## src/rtl/tournament_issue_ctrl_if.sv

```systemverilog
// Bundle of request, tournament and grant signals between the issue stage
// and its environment (units, tournament, grant consumer).
interface tournament_issue_ctrl_if #(
    parameter int NUM_UNITS = 16,
    parameter int WIDTH_VAL = 8,
    parameter int WIDTH_IDX = (NUM_UNITS > 1) ? $clog2(NUM_UNITS) : 1
);
    logic [NUM_UNITS-1:0]                I_Req;
    logic [NUM_UNITS-1:0][WIDTH_VAL-1:0] I_Value;
    logic [NUM_UNITS-1:0]                O_Ready;
    logic [NUM_UNITS-1:0][WIDTH_VAL:0]   O_Entry;
    logic [NUM_UNITS-1:0]                I_Win_Valid;
    logic [WIDTH_VAL:0]                  I_Win_Entry;
    logic                                O_Grant_Valid;
    logic [WIDTH_IDX-1:0]                O_Grant_Index;
    logic [WIDTH_VAL-1:0]                O_Grant_Value;
    logic                                I_Grant_Ready;
    logic                                O_Err;

    modport slave (
        input  I_Req, I_Value, I_Win_Valid, I_Win_Entry, I_Grant_Ready,
        output O_Ready, O_Entry, O_Grant_Valid, O_Grant_Index, O_Grant_Value, O_Err
    );

    modport master (
        output I_Req, I_Value, I_Win_Valid, I_Win_Entry, I_Grant_Ready,
        input  O_Ready, O_Entry, O_Grant_Valid, O_Grant_Index, O_Grant_Value, O_Err
    );
endinterface

```

## src/rtl/tournament_issue_ctrl.sv

```systemverilog
// Request-holding and grant-issue stage around a combinational largest-value
// tournament: holds one request per unit, ages pending slots, issues one grant at a time.
module tournament_issue_ctrl #(
    parameter int NUM_UNITS  = 16,
    parameter int WIDTH_VAL  = 8,
    parameter int AGE_PERIOD = 64,
    parameter int WIDTH_IDX  = (NUM_UNITS > 1) ? $clog2(NUM_UNITS) : 1
) (
    input  logic                    clock,
    input  logic                    reset,
    tournament_issue_ctrl_if.slave  bus
);
    typedef enum logic [1:0] {IDLE, SELECT, ISSUE} state_t;

    localparam int AGE_W = (AGE_PERIOD > 1) ? $clog2(AGE_PERIOD) : 1;

    state_t                              state_reg, state_next;
    logic [NUM_UNITS-1:0]                pending_reg, pending_next;
    logic [NUM_UNITS-1:0][WIDTH_VAL-1:0] value_reg, value_next;
    logic                                grant_valid_reg, grant_valid_next;
    logic [WIDTH_IDX-1:0]                grant_idx_reg, grant_idx_next;
    logic [WIDTH_VAL-1:0]                grant_val_reg, grant_val_next;
    logic                                err_reg, err_next;

    logic [NUM_UNITS-1:0] cand;
    logic [NUM_UNITS-1:0] load;
    logic [WIDTH_IDX-1:0] win_idx;
    logic                 win_found;
    logic                 sel_fire;
    logic                 age_tick;

    // Aging tick generator; AGE_PERIOD of 0 removes the counter entirely.
    generate
        if (AGE_PERIOD == 0) begin : g_no_age
            assign age_tick = 1'b0;
        end else begin : g_age
            logic [AGE_W-1:0] age_cnt_reg;
            always_ff @(posedge clock or negedge reset) begin
                if (!reset)
                    age_cnt_reg <= '0;
                else if (age_cnt_reg == AGE_W'(AGE_PERIOD - 1))
                    age_cnt_reg <= '0;
                else
                    age_cnt_reg <= age_cnt_reg + 1'b1;
            end
            assign age_tick = (age_cnt_reg == AGE_W'(AGE_PERIOD - 1));
        end
    endgenerate

    // Tie-break: lowest index among flagged slots that are actually pending.
    assign cand      = bus.I_Win_Valid & pending_reg;
    assign win_found = |cand;
    assign sel_fire  = (state_reg == SELECT) && win_found;
    assign load      = bus.I_Req & ~pending_reg;

    always_comb begin
        win_idx = '0;
        for (int i = NUM_UNITS - 1; i >= 0; i--) begin
            if (cand[i])
                win_idx = WIDTH_IDX'(i);
        end
    end

    // Clear beats aging; a cleared slot also drops its value so empty entries read as zero.
    generate
        for (genvar gi = 0; gi < NUM_UNITS; gi++) begin : g_slot
            logic clr;
            logic age_inc;
            assign clr     = sel_fire && (win_idx == WIDTH_IDX'(gi));
            assign age_inc = age_tick && pending_reg[gi] && (value_reg[gi] != {WIDTH_VAL{1'b1}});
            assign pending_next[gi] = clr ? 1'b0 : (load[gi] ? 1'b1 : pending_reg[gi]);
            assign value_next[gi]   = clr      ? '0 :
                                      load[gi] ? bus.I_Value[gi] :
                                      age_inc  ? value_reg[gi] + 1'b1 :
                                                 value_reg[gi];
            assign bus.O_Entry[gi]  = {pending_reg[gi], value_reg[gi]};
        end
    endgenerate

    always_comb begin
        state_next       = state_reg;
        grant_valid_next = grant_valid_reg;
        grant_idx_next   = grant_idx_reg;
        grant_val_next   = grant_val_reg;
        err_next         = err_reg;
        case (state_reg)
            IDLE: begin
                if (|pending_reg)
                    state_next = SELECT;
            end
            SELECT: begin
                if (win_found) begin
                    grant_valid_next = 1'b1;
                    grant_idx_next   = win_idx;
                    grant_val_next   = value_reg[win_idx];
                    state_next       = ISSUE;
                end else begin
                    err_next   = 1'b1;
                    state_next = IDLE;
                end
            end
            ISSUE: begin
                if (bus.I_Grant_Ready) begin
                    grant_valid_next = 1'b0;
                    state_next       = ((|pending_reg) || (|load)) ? SELECT : IDLE;
                end
            end
            default: state_next = IDLE;
        endcase
    end

    always_ff @(posedge clock or negedge reset) begin
        if (!reset) begin
            state_reg       <= IDLE;
            pending_reg     <= '0;
            value_reg       <= '0;
            grant_valid_reg <= 1'b0;
            grant_idx_reg   <= '0;
            grant_val_reg   <= '0;
            err_reg         <= 1'b0;
        end else begin
            state_reg       <= state_next;
            pending_reg     <= pending_next;
            value_reg       <= value_next;
            grant_valid_reg <= grant_valid_next;
            grant_idx_reg   <= grant_idx_next;
            grant_val_reg   <= grant_val_next;
            err_reg         <= err_next;
        end
    end

    assign bus.O_Ready       = ~pending_reg;
    assign bus.O_Grant_Valid = grant_valid_reg;
    assign bus.O_Grant_Index = grant_idx_reg;
    assign bus.O_Grant_Value = grant_val_reg;
    assign bus.O_Err         = err_reg;
endmodule
```

## src/flat_wrapper.sv

```systemverilog
// flat-port wrapper written by rule: the top's interface ports become plain ports
module tournament_issue_ctrl_flat 
#(
    parameter int NUM_UNITS  = 16,
    parameter int WIDTH_VAL  = 8,
    parameter int AGE_PERIOD = 64,
    parameter int WIDTH_IDX  = (NUM_UNITS > 1) ? $clog2(NUM_UNITS) : 1
)
  (clock, reset, bus_I_Req, bus_I_Value, bus_I_Win_Valid, bus_I_Win_Entry, bus_I_Grant_Ready, bus_O_Ready, bus_O_Entry, bus_O_Grant_Valid, bus_O_Grant_Index, bus_O_Grant_Value, bus_O_Err);
  tournament_issue_ctrl_if #(.NUM_UNITS(NUM_UNITS), .WIDTH_VAL(WIDTH_VAL), .WIDTH_IDX(WIDTH_IDX)) bus_i ();
  input  logic clock;
  input  logic reset;
  input wire logic [$bits(bus_i.I_Req)-1:0] bus_I_Req;
  input wire logic [$bits(bus_i.I_Value)-1:0] bus_I_Value;
  input wire logic [$bits(bus_i.I_Win_Valid)-1:0] bus_I_Win_Valid;
  input wire logic [$bits(bus_i.I_Win_Entry)-1:0] bus_I_Win_Entry;
  input wire logic [$bits(bus_i.I_Grant_Ready)-1:0] bus_I_Grant_Ready;
  output wire logic [$bits(bus_i.O_Ready)-1:0] bus_O_Ready;
  output wire logic [$bits(bus_i.O_Entry)-1:0] bus_O_Entry;
  output wire logic [$bits(bus_i.O_Grant_Valid)-1:0] bus_O_Grant_Valid;
  output wire logic [$bits(bus_i.O_Grant_Index)-1:0] bus_O_Grant_Index;
  output wire logic [$bits(bus_i.O_Grant_Value)-1:0] bus_O_Grant_Value;
  output wire logic [$bits(bus_i.O_Err)-1:0] bus_O_Err;
  assign bus_i.I_Req = bus_I_Req;
  assign bus_i.I_Value = bus_I_Value;
  assign bus_i.I_Win_Valid = bus_I_Win_Valid;
  assign bus_i.I_Win_Entry = bus_I_Win_Entry;
  assign bus_i.I_Grant_Ready = bus_I_Grant_Ready;
  assign bus_O_Ready = bus_i.O_Ready;
  assign bus_O_Entry = bus_i.O_Entry;
  assign bus_O_Grant_Valid = bus_i.O_Grant_Valid;
  assign bus_O_Grant_Index = bus_i.O_Grant_Index;
  assign bus_O_Grant_Value = bus_i.O_Grant_Value;
  assign bus_O_Err = bus_i.O_Err;
  tournament_issue_ctrl #(.NUM_UNITS(NUM_UNITS), .WIDTH_VAL(WIDTH_VAL), .AGE_PERIOD(AGE_PERIOD), .WIDTH_IDX(WIDTH_IDX)) u_core (.clock(clock), .reset(reset), .bus(bus_i));
endmodule
```

## config.mk

```make
export PLATFORM = asap7
export DESIGN_NAME = tournament_issue_ctrl_flat
export DESIGN_NICKNAME = d
export VERILOG_FILES = /design/src/rtl/tournament_issue_ctrl_if.sv /design/src/rtl/tournament_issue_ctrl.sv /design/src/flat_wrapper.sv
export SDC_FILE = /design/constraint.sdc
export NUM_CORES = 1
export LEC_CHECK = 0
export BUFFER_PORTS_ARGS = -buffer_cell BUFx3_ASAP7_75t_R
export CORE_UTILIZATION = 50
export CORNER = BC
export DETAILED_ROUTE_END_ITERATION = 8
export GPL_ROUTABILITY_DRIVEN = 1
export MAX_ROUTING_LAYER = M5
export PLACE_DENSITY_LB_ADDON = 0.08
export SLEW_MARGIN = 20
export SYNTH_ARGS = -nofsm -noshare
export SYNTH_HDL_FRONTEND = slang
export SYNTH_SLANG_ARGS = --single-unit
```

## constraint.sdc

```tcl
# times in ps, capacitances in fF
create_clock -name clock -period 335 [get_ports clock]
set_input_delay 16.75 -clock clock [delete_from_list [all_inputs] [get_ports clock]]
set_output_delay 16.75 -clock clock [all_outputs]
set_load 5 [all_outputs]
```

# ---- Word-level counts from Yosys, hierarchy flattened
# Index checks and enable logic that the tools add are counted.
dict set report classes {
  n_bitwise 4
  reduce_logical 92
  eq_ne 37
  magnitude_cmp 1
  n_mux 107
  n_addsub 17
}
# op n
set op_table {}
lappend op_table {{$mux 8} 49}
lappend op_table {{$add 8x1->8 const B} 16}
lappend op_table {{$ne 8x8->1 const B} 16}
lappend op_table {{$mux 4} 16}
lappend op_table {{$logic_and 1x1->1} 49}
lappend op_table {{$reduce_bool 3->1} 16}
lappend op_table {{$reduce_or 16->1} 3}
lappend op_table {{$mux 1} 35}
lappend op_table {{$reduce_bool 2->1} 17}
lappend op_table {{$and 16x16->16} 2}
lappend op_table {{$bmux 8 s4} 1}
lappend op_table {{$eq 4x4->1 const B} 8}
lappend op_table {{$eq 4x3->1 const B} 4}
lappend op_table {{$not 16->16} 1}
lappend op_table {{$eq 4x2->1 const B} 2}
lappend op_table {{$add 6x1->6 const B} 1}
lappend op_table {{$eq 6x6->1 const B} 1}
lappend op_table {{$mux 2} 3}
lappend op_table {{$mux 6} 1}
lappend op_table {{$pmux 2 s3} 1}
lappend op_table {{$reduce_and 2->1} 3}
lappend op_table {{$lt 4x5->1 const B} 1}
lappend op_table {{$eq 4x1->1 const B} 1}
lappend op_table {{$logic_not 4->1} 1}
lappend op_table {{other kinds (9)} 10}
dict set report word_totals {
  out_inout_bits 174
  reg_bits 166
  elab_cells 296
}

# ---- Longest topological paths before layout
# Gate-level depths: netlist of run 1.
dict set report depth {
  depth_word 20
  ltp_mapped 13
  depth_no_buf 9
}

# ---- Worst setup path before layout of run 1
# Ideal clock, no wire load.
dict set report synth_path {
  path_kind {reg2reg}
  startpoint {reg u_core.pending_reg[15]}
  endpoint {reg u_core.grant_val_reg[6], in the netlist u_core.bus.O_Grant_Value[6]}
  setup_slack_ps 13.0
  setup_ps 14.8
  required_ps 320.2
  period_less_slack_ps 322.0
  path_stages_with_launch 12
  arrival_ps 307.2
  cell_sequence {DFFASRHQNx1 -> INVx3 -> OA211x2 -> OR3x1 -> AO221x2 -> AO21x1 -> BUFx2 -> BUFx2 -> OR3x1 -> AND5x1 -> AOI211x1 -> OA31x2}
}
dict set report synth_via {
  elab_chain_cells 19
  elab_cells_between_ends 21
  cone_classes {18 x mux; 1 x bitwise; 2 x reduce/logical}
}
# element line_no
set synth_rtl {}
lappend synth_rtl {{start, declared} tournament_issue_ctrl.sv:18} ;# logic [NUM_UNITS-1:0] pending_reg, pending_next;
lappend synth_rtl {{start signal, assigned} tournament_issue_ctrl.sv:123} ;# pending_reg <= pending_next;
lappend synth_rtl {{$and 16x16->16 *} tournament_issue_ctrl.sv:51} ;# assign cand = bus.I_Win_Valid & pending_reg;
lappend synth_rtl {{$mux 4 (16 in a row)} tournament_issue_ctrl.sv:59} ;# if (cand[i])
lappend synth_rtl {{$bmux 8 s4} tournament_issue_ctrl.sv:95} ;# grant_val_next = value_reg[win_idx];
lappend synth_rtl {{$mux 8 (implied by the code)} tournament_issue_ctrl.sv:95}
lappend synth_rtl {{end signal, assigned} tournament_issue_ctrl.sv:127} ;# grant_val_reg <= grant_val_next;
lappend synth_rtl {{end, declared} tournament_issue_ctrl.sv:22} ;# logic [WIDTH_VAL-1:0] grant_val_reg, grant_val_next;
# Mark *: on every way between the ends. The rest lies on a longest branch, timed or not. The select of a mux whose other input is x is not followed.
# A chain may end at the register's enable or synchronous reset.

# ---- Worst setup path after layout of run 1
dict set report layout_path {
  startpoint {reg u_core.pending_reg[2]}
  endpoint {reg u_core.value_reg (netlist bit u_core.bus.O_Entry[70])}
}
dict set report layout_via {
  elab_chain_cells 7
  elab_cells_between_ends 10
  cone_classes {1 x eq/ne; 4 x mux; 1 x bitwise; 4 x reduce/logical}
}
# element line_no
set layout_rtl {}
lappend layout_rtl {{$and 16x16->16 *} tournament_issue_ctrl.sv:51}
lappend layout_rtl {{$mux 4 (3 in a row)} tournament_issue_ctrl.sv:59}
lappend layout_rtl {{$eq 4x3->1} tournament_issue_ctrl.sv:69} ;# assign clr = sel_fire && (win_idx == WIDTH_IDX'(gi));
lappend layout_rtl {{$logic_and 1x1->1 *} tournament_issue_ctrl.sv:69}
lappend layout_rtl {{$reduce_bool 3->1 (no source line) / $mux 8 (equally long branches)} -}
lappend layout_rtl {{end signal, assigned} tournament_issue_ctrl.sv:124} ;# value_reg <= value_next;
lappend layout_rtl {{end, declared} tournament_issue_ctrl.sv:19} ;# logic [NUM_UNITS-1:0][WIDTH_VAL-1:0] value_reg, value_next;
# Mark *: on every way between the ends. The rest lies on a longest branch, timed or not.

==> summary.txt, run 1 <==
Hold Fails Final Rpt = 0
Fill cells = 1900
H-tree levels = 4
Post-synthesis cell count = 1393
Peak supply drop = 5.951 mV
Relative slew margins = 73.78%
Area Growth Syn to Fin = 42.03%
Worst Path Max Fanout = 9
Area of the multi-input gates = 101.6 sq um
Final Cycle Share = 96.27%
Clock skew = 4.567 ps
Grt M4 use = 5.701%
CTS tree = built
Util after Layout = 72.12%
Rows = 69
Core footprint = 351.1 sq um
Max FFs per register = 128
Cell area after synthesis = 178.3 sq um
Critical Path End Type = register
Power share of the clock group = 20.0%
Worst Hold Class = input pin to register
Reg power frac = 26.2%
Starting density of the core = 50.78%
Busiest grt layer = M2
Remaining DRCs = 0
Seq cells post-synth = 166
Die area = 436.1 sq um
Vias in the first global route = 17.12k
Setup Buffers After CTS = 0
Die width = 20.88 um
Ports = 346
Ys Warns = 1
Combinational power share = 53.8%
Critical-path cell list = INVx1 > AO222x2 > OR4x1 > OAI21x1 > OR3x1 > OA31x2 > AND2x2 > AOI21x1 > AO32x1 > BUFx2
CP max stage delay = 63 ps
MaxCap Viol Count = 0
Worst slew pin tran = 83.90 ps
Clock Latency Late Sink = 66 ps
Ys flop type = DFFASRHQNx1
Final Max Tran Viols = 0
PortBufs = 336
Initial DRC count = 515
Leak = 0.1527 uW
Antenna Diode Count = 0
Netlist cell types = 43
Slowest cell on crit path = DFFASRHQNx1
Yosys top cell area share = 35.30%
Syn Area/Cell = 0.1280 sq um
Clock Tree Buf Depth = 2
Clock Sink Count = 166
Total chip power = 3574 uW
Share of cells above drive strength 1 = 45.36%
Dpl hpwl = 4624 um
Outcome = complete, no violations
Largest delay share family, worst path = compound AO/OA/AOI/OAI gates
Final ANT Viol Nets = 0
Synth area leader = DFFASRHQNx1
Ys async rst share = 100.0%
Grt ovf = 0
Final WL = 6172 um
GR Util M3 = 33.58%
Final #Nets = 2476
Register area share after synthesis = 35.30%
First-pass iteration count of the detailed router = 4
M2 usage = 38.35%
Minimum clock period after layout = 322.5 ps
Power Dens Cells = 14110 nW/um^2
First-pass GRT wire length = 9198 um
Sw Share = 42.40%
CP startpoint kind = register
Internal power = 2059 uW
Setup violators final = 0
Worst Path Arrival = 385 ps
Die Ht = 20.88 um
Largest net degree at the start of global routing = 78
CP bufs+invs = 2
Clk slew on worst S/H paths = 15 ps
GPL Wtd Cong = 0.7076
RSZ-0062 raised after global routing = false
Worst Path Required = 398 ps
Max frequency = 3101 MHz
CTS buffer count = 17
Vias = 18.94k
Seq. cell area = 62.93 sq um
Crit Path Class = register to register
Commonest non-fill, non-tap cell in the layout = BUFx2
Switching Power = 1515 uW
All-Layer GR Usage = 21.89%
Vias per cell = 7.714
CTS root buffer = BUFx4
Commonest cells after routing, fill and taps aside = 402 x BUFx2, 370 x BUFx3, 197 x INVx1
Total negative setup slack = 0 ps
Wire per inst = 2.514 um
Largest cells by area after synthesis = DFFASRHQNx1 35%, AO21x1 8.6%, AO22x1 6.6%
final timing paths:
path                                  startpoint                      to  slack, ps  cells after the start
min in group asynchronous                  reset  u_core.bus.O_Entry[19]         14                      6
setup reg to reg           u_core.pending_reg[2]  u_core.bus.O_Entry[70]         13                     10
hold / removal                   bus_I_Value[67]  u_core.bus.O_Entry[75]          3                      5
setup / recovery           u_core.pending_reg[2]  u_core.bus.O_Entry[70]         13                     10
hold reg to reg                 u_core.bus.O_Err        u_core.bus.O_Err         39                      1
max in group asynchronous                  reset   u_core.pending_reg[6]        221                      8
worst register-to-register path: stages (launching register included):
cell and delay (ps):
DFFASRHQNx1 63, INVx1 24, AO222x2 35, OR4x1 34, OAI21x1 15, OR3x1 25
OA31x2 34, AND2x2 27, AOI21x1 19, AO32x1 31, BUFx2 14
per-layer routing:
layer	vias up	routed length, um
M2	10145	2033
M3	1751	2919
M1	6781	-
M5	0	258
M4	261	961
M6	0	0
M7	-	0
logic make-up after synthesis:
family	Yosys count	synth area share, %
compound gates	520	33.95
simple gates	437	22.12
buf+inv	259	7.712
flops	166	35.30
xor+xnor	10	0.8996
other cells	1	0.02453
repair_timing:
| item | CTS | global route |
|---|---|---|
| endpoints found under the setup margin | 0 | 0 |
| resized for setup | 0 | 0 |
| hold buffers | 393 | 8 |
| hold endpoints to repair | 217 | 76 |
cell usage after synthesis, drive strengths merged, types with 8 or more instances:
cell / number
AND2: 82
AND3: 73
AND4: 21
AND5: 20
AO21: 175
AO22: 90
AO221: 29
AO32: 63
AOI21: 15
AOI211: 8
AOI22: 10
BUF: 48
DFFASRHQN: 166
INV: 211
NAND2: 59
NOR2: 29
OA21: 47
OA211: 29
OA31: 15
OAI21: 20
OR2: 36
OR3: 106
power groups by stage:
| stage | logic, uW | clock network (uW) | registers (uW) |
|---|---|---|---|
| 2_1_floorplan | 1270 | 0 | 935 |
| 3_3_place_gp | 1730 | 0 | 945 |
| 3_5_place_dp | 1740 | 0 | 947 |
| 4_1_cts | 1890 | 716 | 934 |
| 5_1_grt | 1980 | 739 | 945 |
| 6_report | 1920 | 714 | 937 |
through the flow:
step                instance area (sq um)  hold WS, ps  std cells  setup WS (ps)
floorplan                           185.5      -0.1535       1558          13.01
global placement                    217.9        34.23       2020          26.53
detailed placement                  217.9        34.70       2020          24.12
CTS                                 252.0      0.04294       2445          19.00
global route                        253.2       0.4538       2455          7.287
finish                              253.2        2.630       2455          12.51
cell type report:
type                            count  area share (%)
Sequential cell                   166           24.85
Multi-Input combinational cell    967           40.11
Inverter                          211           3.748
Tie cell                          166           2.867
Clock inverter                      8          0.2764
Timing Repair Buffer              775           24.69
Clock buffer                       24           1.866
Tap cell                          138           1.589
Power figures use the tool's default switching activity.
==> inputs of run 2 (changes only) <==
--- a/config.mk
+++ b/config.mk
@@ -12,6 +12,7 @@
 export GPL_ROUTABILITY_DRIVEN = 1
 export MAX_ROUTING_LAYER = M5
 export PLACE_DENSITY_LB_ADDON = 0.08
+export RECOVER_POWER = 50
 export SLEW_MARGIN = 20
 export SYNTH_ARGS = -nofsm -noshare
 export SYNTH_HDL_FRONTEND = slang
==> run 2 against run 1 <==
Non-clock buffer count unchanged. Clock power about the same. Register-to-register slack got worse by 3 ps. Fmax decreased by 0.99%. Utilization decreased by 0.51 points. Wire length about the same. Design area decreased by 0.71%. Critical path depth decreased by 1. Flip-flop and latch count unchanged. Via count decreased by 0.19%. Global-route usage unchanged. Power decreased by 0.81%. Critical path type unchanged. Critical endpoint is now u_core.bus.O_Grant_Value[6].
==> summary.txt, run 2 (synthesized netlist as in run 1, its figures left out) <==
Max frequency = 3070 MHz
Final WL = 6177 um
Rows = 69
CP max stage delay = 50 ps
Grt ovf = 0
Setup violators final = 0
Dpl hpwl = 4624 um
Clock skew = 4.476 ps
Peak supply drop = 5.933 mV
Starting density of the core = 50.78%
Commonest non-fill, non-tap cell in the layout = BUFx2
RSZ-0062 raised after global routing = false
Power Dens Cells = 14100 nW/um^2
First-pass GRT wire length = 9198 um
Leak = 0.1493 uW
Ports = 346
Clock Sink Count = 166
Final #Nets = 2476
Largest net degree at the start of global routing = 78
Hold Fails Final Rpt = 0
Worst Path Max Fanout = 21
H-tree levels = 4
FF-to-FF Start = u_core.pending_reg[13]
Final ANT Viol Nets = 0
Start point of the critical path = u_core.pending_reg[13]
Remaining DRCs = 0
Final Cycle Share = 97.23%
Antenna Diode Count = 0
Hold Startpoint = bus_I_Value[35]
Wire per inst = 2.516 um
Worst Hold Class = input pin to register
Worst Path Arrival = 377 ps
Minimum clock period after layout = 325.7 ps
First-pass iteration count of the detailed router = 4
Worst Path Required = 386 ps
Most used cell, CP = OA211x2
All-Layer GR Usage = 21.89%
Critical-path cell list = INVx1 > AO22x1 > OA211x2 > OAI21x1 > NAND2x1 > AND2x2 > AO221x1 > OA211x2 > OA31x2
Initial DRC count = 554
Vias = 18.90k
MaxCap Viol Count = 0
Vias per cell = 7.699
CTS tree = built
Total negative setup slack = 0 ps
CTS buffer count = 17
Critical Path End Type = register
Relative slew margins = 52.34%
Clock Tree Buf Depth = 2
Max FFs per register = 128
Share of cells above drive strength 1 = 44.89%
Vias in the first global route = 17.12k
Worst setup margin = 9.282 ps
Hold_ws = 2.845 ps
Slowest cell on crit path = AND2x2
Setup Buffers After CTS = 0
Total chip power = 3545 uW
Clock Latency Late Sink = 65 ps
CP startpoint kind = register
GPL Wtd Cong = 0.7076
Die area = 436.1 sq um
PortBufs = 336
Die width = 20.88 um
Die Ht = 20.88 um
Clk slew on worst S/H paths = 14 ps
Placement Cell Area = 217.9 sq um
Final Max Tran Viols = 0
Worst slew pin tran = 152.5 ps
CTS root buffer = BUFx4
Design area = 251.4 sq um
Outcome = complete, no violations
Pre-CTS setup slack = 24.12 ps
Commonest cells after routing, fill and taps aside = 478 x BUFx2, 297 x BUFx3, 208 x INVx1
Core footprint = 351.1 sq um
Area Growth Syn to Fin = 41.03%
Crit Path Class = register to register
## run 2: changes by cell type in the layout (fill, tap and decap cells not counted)
| cell | previous run | this run |
|---|---|---|
| BUFx16f | 2 | 0 |
| BUFx2 | 402 | 478 |
| INVx1 | 197 | 208 |
| INVx2 | 12 | 1 |
| BUFx6f | 2 | 1 |
| BUFx3 | 370 | 297 |
## run 2: critical path: cells and delay by family (launching register included)
family / cells / cell delay [ps]
AO/OA/AOI/OAI: 6 / 144
AND/OR/NAND/NOR: 2 / 99
flip-flops: 1 / 44
buffers and inverters: 1 / 21
## run 2: where the power goes
group | total [uW] | internal [uW] | leakage (uW) | switching [uW]
clock | 714 | 407 | 0.00499 | 307
combinational | 1900 | 848 | 0.126 | 1050
sequential | 936 | 778 | 0.0184 | 158
## run 2: final cells by class
class	instances	area [sq um]
timing repair buffer	775	60.90
tie	166	7.261
fill	1954	99.67
tap	138	4.024
multi-input combinational	967	101.6
clock inverter	8	0.6998
inverter	211	9.331
clock buffer	24	4.724
sequential	166	62.93
## run 2: final timing paths
check                                         endpoint  slack, ps  cells after the start
min in group asynchronous       u_core.bus.O_Entry[19]         16                      6
max reg2reg                u_core.bus.O_Grant_Value[6]          9                      9
min reg2reg                           u_core.bus.O_Err         39                      1
max in group asynchronous        u_core.pending_reg[6]        108                      8
min                             u_core.bus.O_Entry[39]          3                      5
max                        u_core.bus.O_Grant_Value[6]          9                      9
## run 2: timing repair
action	4_1_cts	5_1_grt
hold buffers	393	8
hold endpoints to repair	217	76
resized for setup	0	0
## run 2: layer usage
layer  up-vias  wire length [um]  GRT usage (%)
M4         259               948          5.701
M5           0               251          4.643
M7           -                 0              -
M6           0                 0              -
M1        6781                 -              -
M3        1742              2935          33.58
M2       10120              2042          38.35
## run 2: metrics by stage
| step | std cells | util, % |
|---|---|---|
| finish | 2455 | 71.61 |
| global route | 2455 | 71.61 |
| CTS | 2445 | 71.77 |
| detailed placement | 2020 | 62.07 |
| global placement | 2020 | 62.07 |
| floorplan | 1558 | - |
==> inputs of run 3 (changes only) <==
--- a/config.mk
+++ b/config.mk
@@ -11,7 +11,7 @@
 export DETAILED_ROUTE_END_ITERATION = 8
 export GPL_ROUTABILITY_DRIVEN = 1
 export MAX_ROUTING_LAYER = M5
-export PLACE_DENSITY_LB_ADDON = 0.08
+export PLACE_DENSITY_LB_ADDON = 0.25
 export RECOVER_POWER = 50
 export SLEW_MARGIN = 20
 export SYNTH_ARGS = -nofsm -noshare
==> run 3 against run 2 <==
Utilization is 0.48 points lower. Cell count is 1.0% lower. Combinational power hardly changed. Hold slack worse by 0.35 ps. Count of clock-buffer cells in the layout is 1 higher. Register-to-register slack hardly changed. Critical path depth stayed put. Sequential share of layout area is 0.17 points higher. Via count is 0.70% higher. Setup slack worse by 0.55 ps. Wire length is 0.86% higher. Critical path type unchanged. Critical endpoint unchanged. Largest power group unchanged. Highest routed layer unchanged.
==> summary.txt, run 3 (synthesized netlist as in run 1, its figures left out) <==
Outcome = complete, no violations
H-tree levels = 4
Commonest non-fill, non-tap cell in the layout = BUFx2
First-pass GRT wire length = 9272 um
Die Ht = 20.88 um
Worst Path Max Fanout = 21
Clock Latency Late Sink = 65 ps
Vias = 19.03k
Critical Path End Type = register
Largest net degree at the start of global routing = 43
Vias in the first global route = 17.10k
Ports = 346
Wire per inst = 2.564 um
Share of cells above drive strength 1 = 44.33%
Antenna Diode Count = 0
Final WL = 6230 um
Clock Tree Buf Depth = 2
Starting density of the core = 50.78%
Final Cycle Share = 97.39%
Setup violators final = 0
Worst Hold Class = input pin to register
Worst Path Arrival = 375 ps
Clock skew = 4.994 ps
CTS root buffer = BUFx4
Leak = 0.1481 uW
Power Dens Cells = 14160 nW/um^2
Area of the multi-input gates = 101.6 sq um
Worst r2r path cells = 9
Clk slew on worst S/H paths = 14 ps
Clock Sink Count = 166
Dpl hpwl = 4612 um
Grt ovf = 0
Die area = 436.1 sq um
Worst Path Required = 384 ps
Area Growth Syn to Fin = 40.09%
DR WL M4 = 1001 um
Core footprint = 351.1 sq um
Initial DRC count = 635
Minimum clock period after layout = 326.3 ps
DRT M2 WL = 1950 um
Seq. cell area = 62.93 sq um
Fin cells = 2430
Max frequency = 3065 MHz
DR WL M3 = 2977 um
Crit Path Class = register to register
Vias per cell = 7.833
Peak supply drop = 6.029 mV
Max FFs per register = 128
Remaining DRCs = 0
Final ANT Viol Nets = 0
Fill cells = 1800
GPL Wtd Cong = 0.7212
Final Max Tran Viols = 0
PortBufs = 336
Rows = 69
CTS tree = built
RSZ-0062 raised after global routing = false
All-Layer GR Usage = 22.07%
First-pass iteration count of the detailed router = 5
Setup Buffers After CTS = 0
Hold_ws = 2.491 ps
CP startpoint kind = register
Hold Path Depth = 5
Worst slew pin tran = 152.1 ps
Die width = 20.88 um
Util after Layout = 71.13%
Commonest cells after routing, fill and taps aside = 453 x BUFx2, 298 x BUFx3, 207 x INVx1
MaxCap Viol Count = 0
Hold Fails Final Rpt = 0
CTS buffer count = 17
Relative slew margins = 52.47%
Total negative setup slack = 0 ps
Final #Nets = 2453
Placed cell count = 2021
run 3: changes by cell type in the layout (fill, tap and decap cells not counted), sizes merged:
cell  change
BUF      -22
INV       -3
run 3: what timing repair did:
item,4_1_cts,5_1_grt
resized for setup,0,0
hold buffers,375,4
hold endpoints to repair,208,4
endpoints found under the setup margin,0,0
run 3: power breakdown:
| group | total (uW) | internal, uW | switching (uW) |
|---|---|---|---|
| clock | 715 | 423 | 292 |
| combinational | 1880 | 836 | 1050 |
| sequential | 937 | 779 | 158 |
run 3: worst max-delay path, cell delays in order (launching register included):
cell and delay (ps):
DFFASRHQNx1 45, INVx1 21, AO22x1 26, OA211x2 23
OAI21x1 17, NAND2x1 47, AND2x2 50, AOI221x1 31
AOI211x1 17, OA31x2 24
run 3: cell type report:
class	instances	area share, %
clock inverters	5	0.1576
repair buffers	752	23.72
well taps	138	1.611
tie cells	166	2.907
multi-input cells	967	40.67
inverters	211	3.742
clock buffers	25	2.002
flip-flops and latches	166	25.20
run 3: worst paths after layout:
kind                                             start                     endpoint  slack (ps)
max in group asynchronous                        reset      u_core.bus.O_Entry[122]         261
worst min register to register        u_core.bus.O_Err             u_core.bus.O_Err          39
worst max-delay path            u_core.pending_reg[13]  u_core.bus.O_Grant_Value[6]           9
min in group asynchronous                        reset       u_core.bus.O_Entry[91]          21
worst max register to register  u_core.pending_reg[13]  u_core.bus.O_Grant_Value[6]           9
worst min-delay path                   bus_I_Value[77]       u_core.bus.O_Entry[86]           2
run 3: routing by layer:
metal / vias up / share of wire, % / global-route usage [%]
M6: 0 / 0 / -
M4: 311 / 16 / 5.415
M1: 6733 / - / -
M2: 10027 / 31 / 38.30
M3: 1963 / 48 / 34.05
M7: - / 0 / -
M5: 0 / 4.8 / 5.176
run 3: metrics by stage:
step / area (sq um) / setup slack (ps) / total power [uW]
finish: 249.8 / 8.730 / 3536
global placement: 218.1 / 32.96 / 2677
CTS: 250.9 / 24.17 / 3531
detailed placement: 218.1 / 28.81 / 2691
floorplan: 185.5 / 13.01 / 2208
global route: 249.8 / 8.749 / 3616
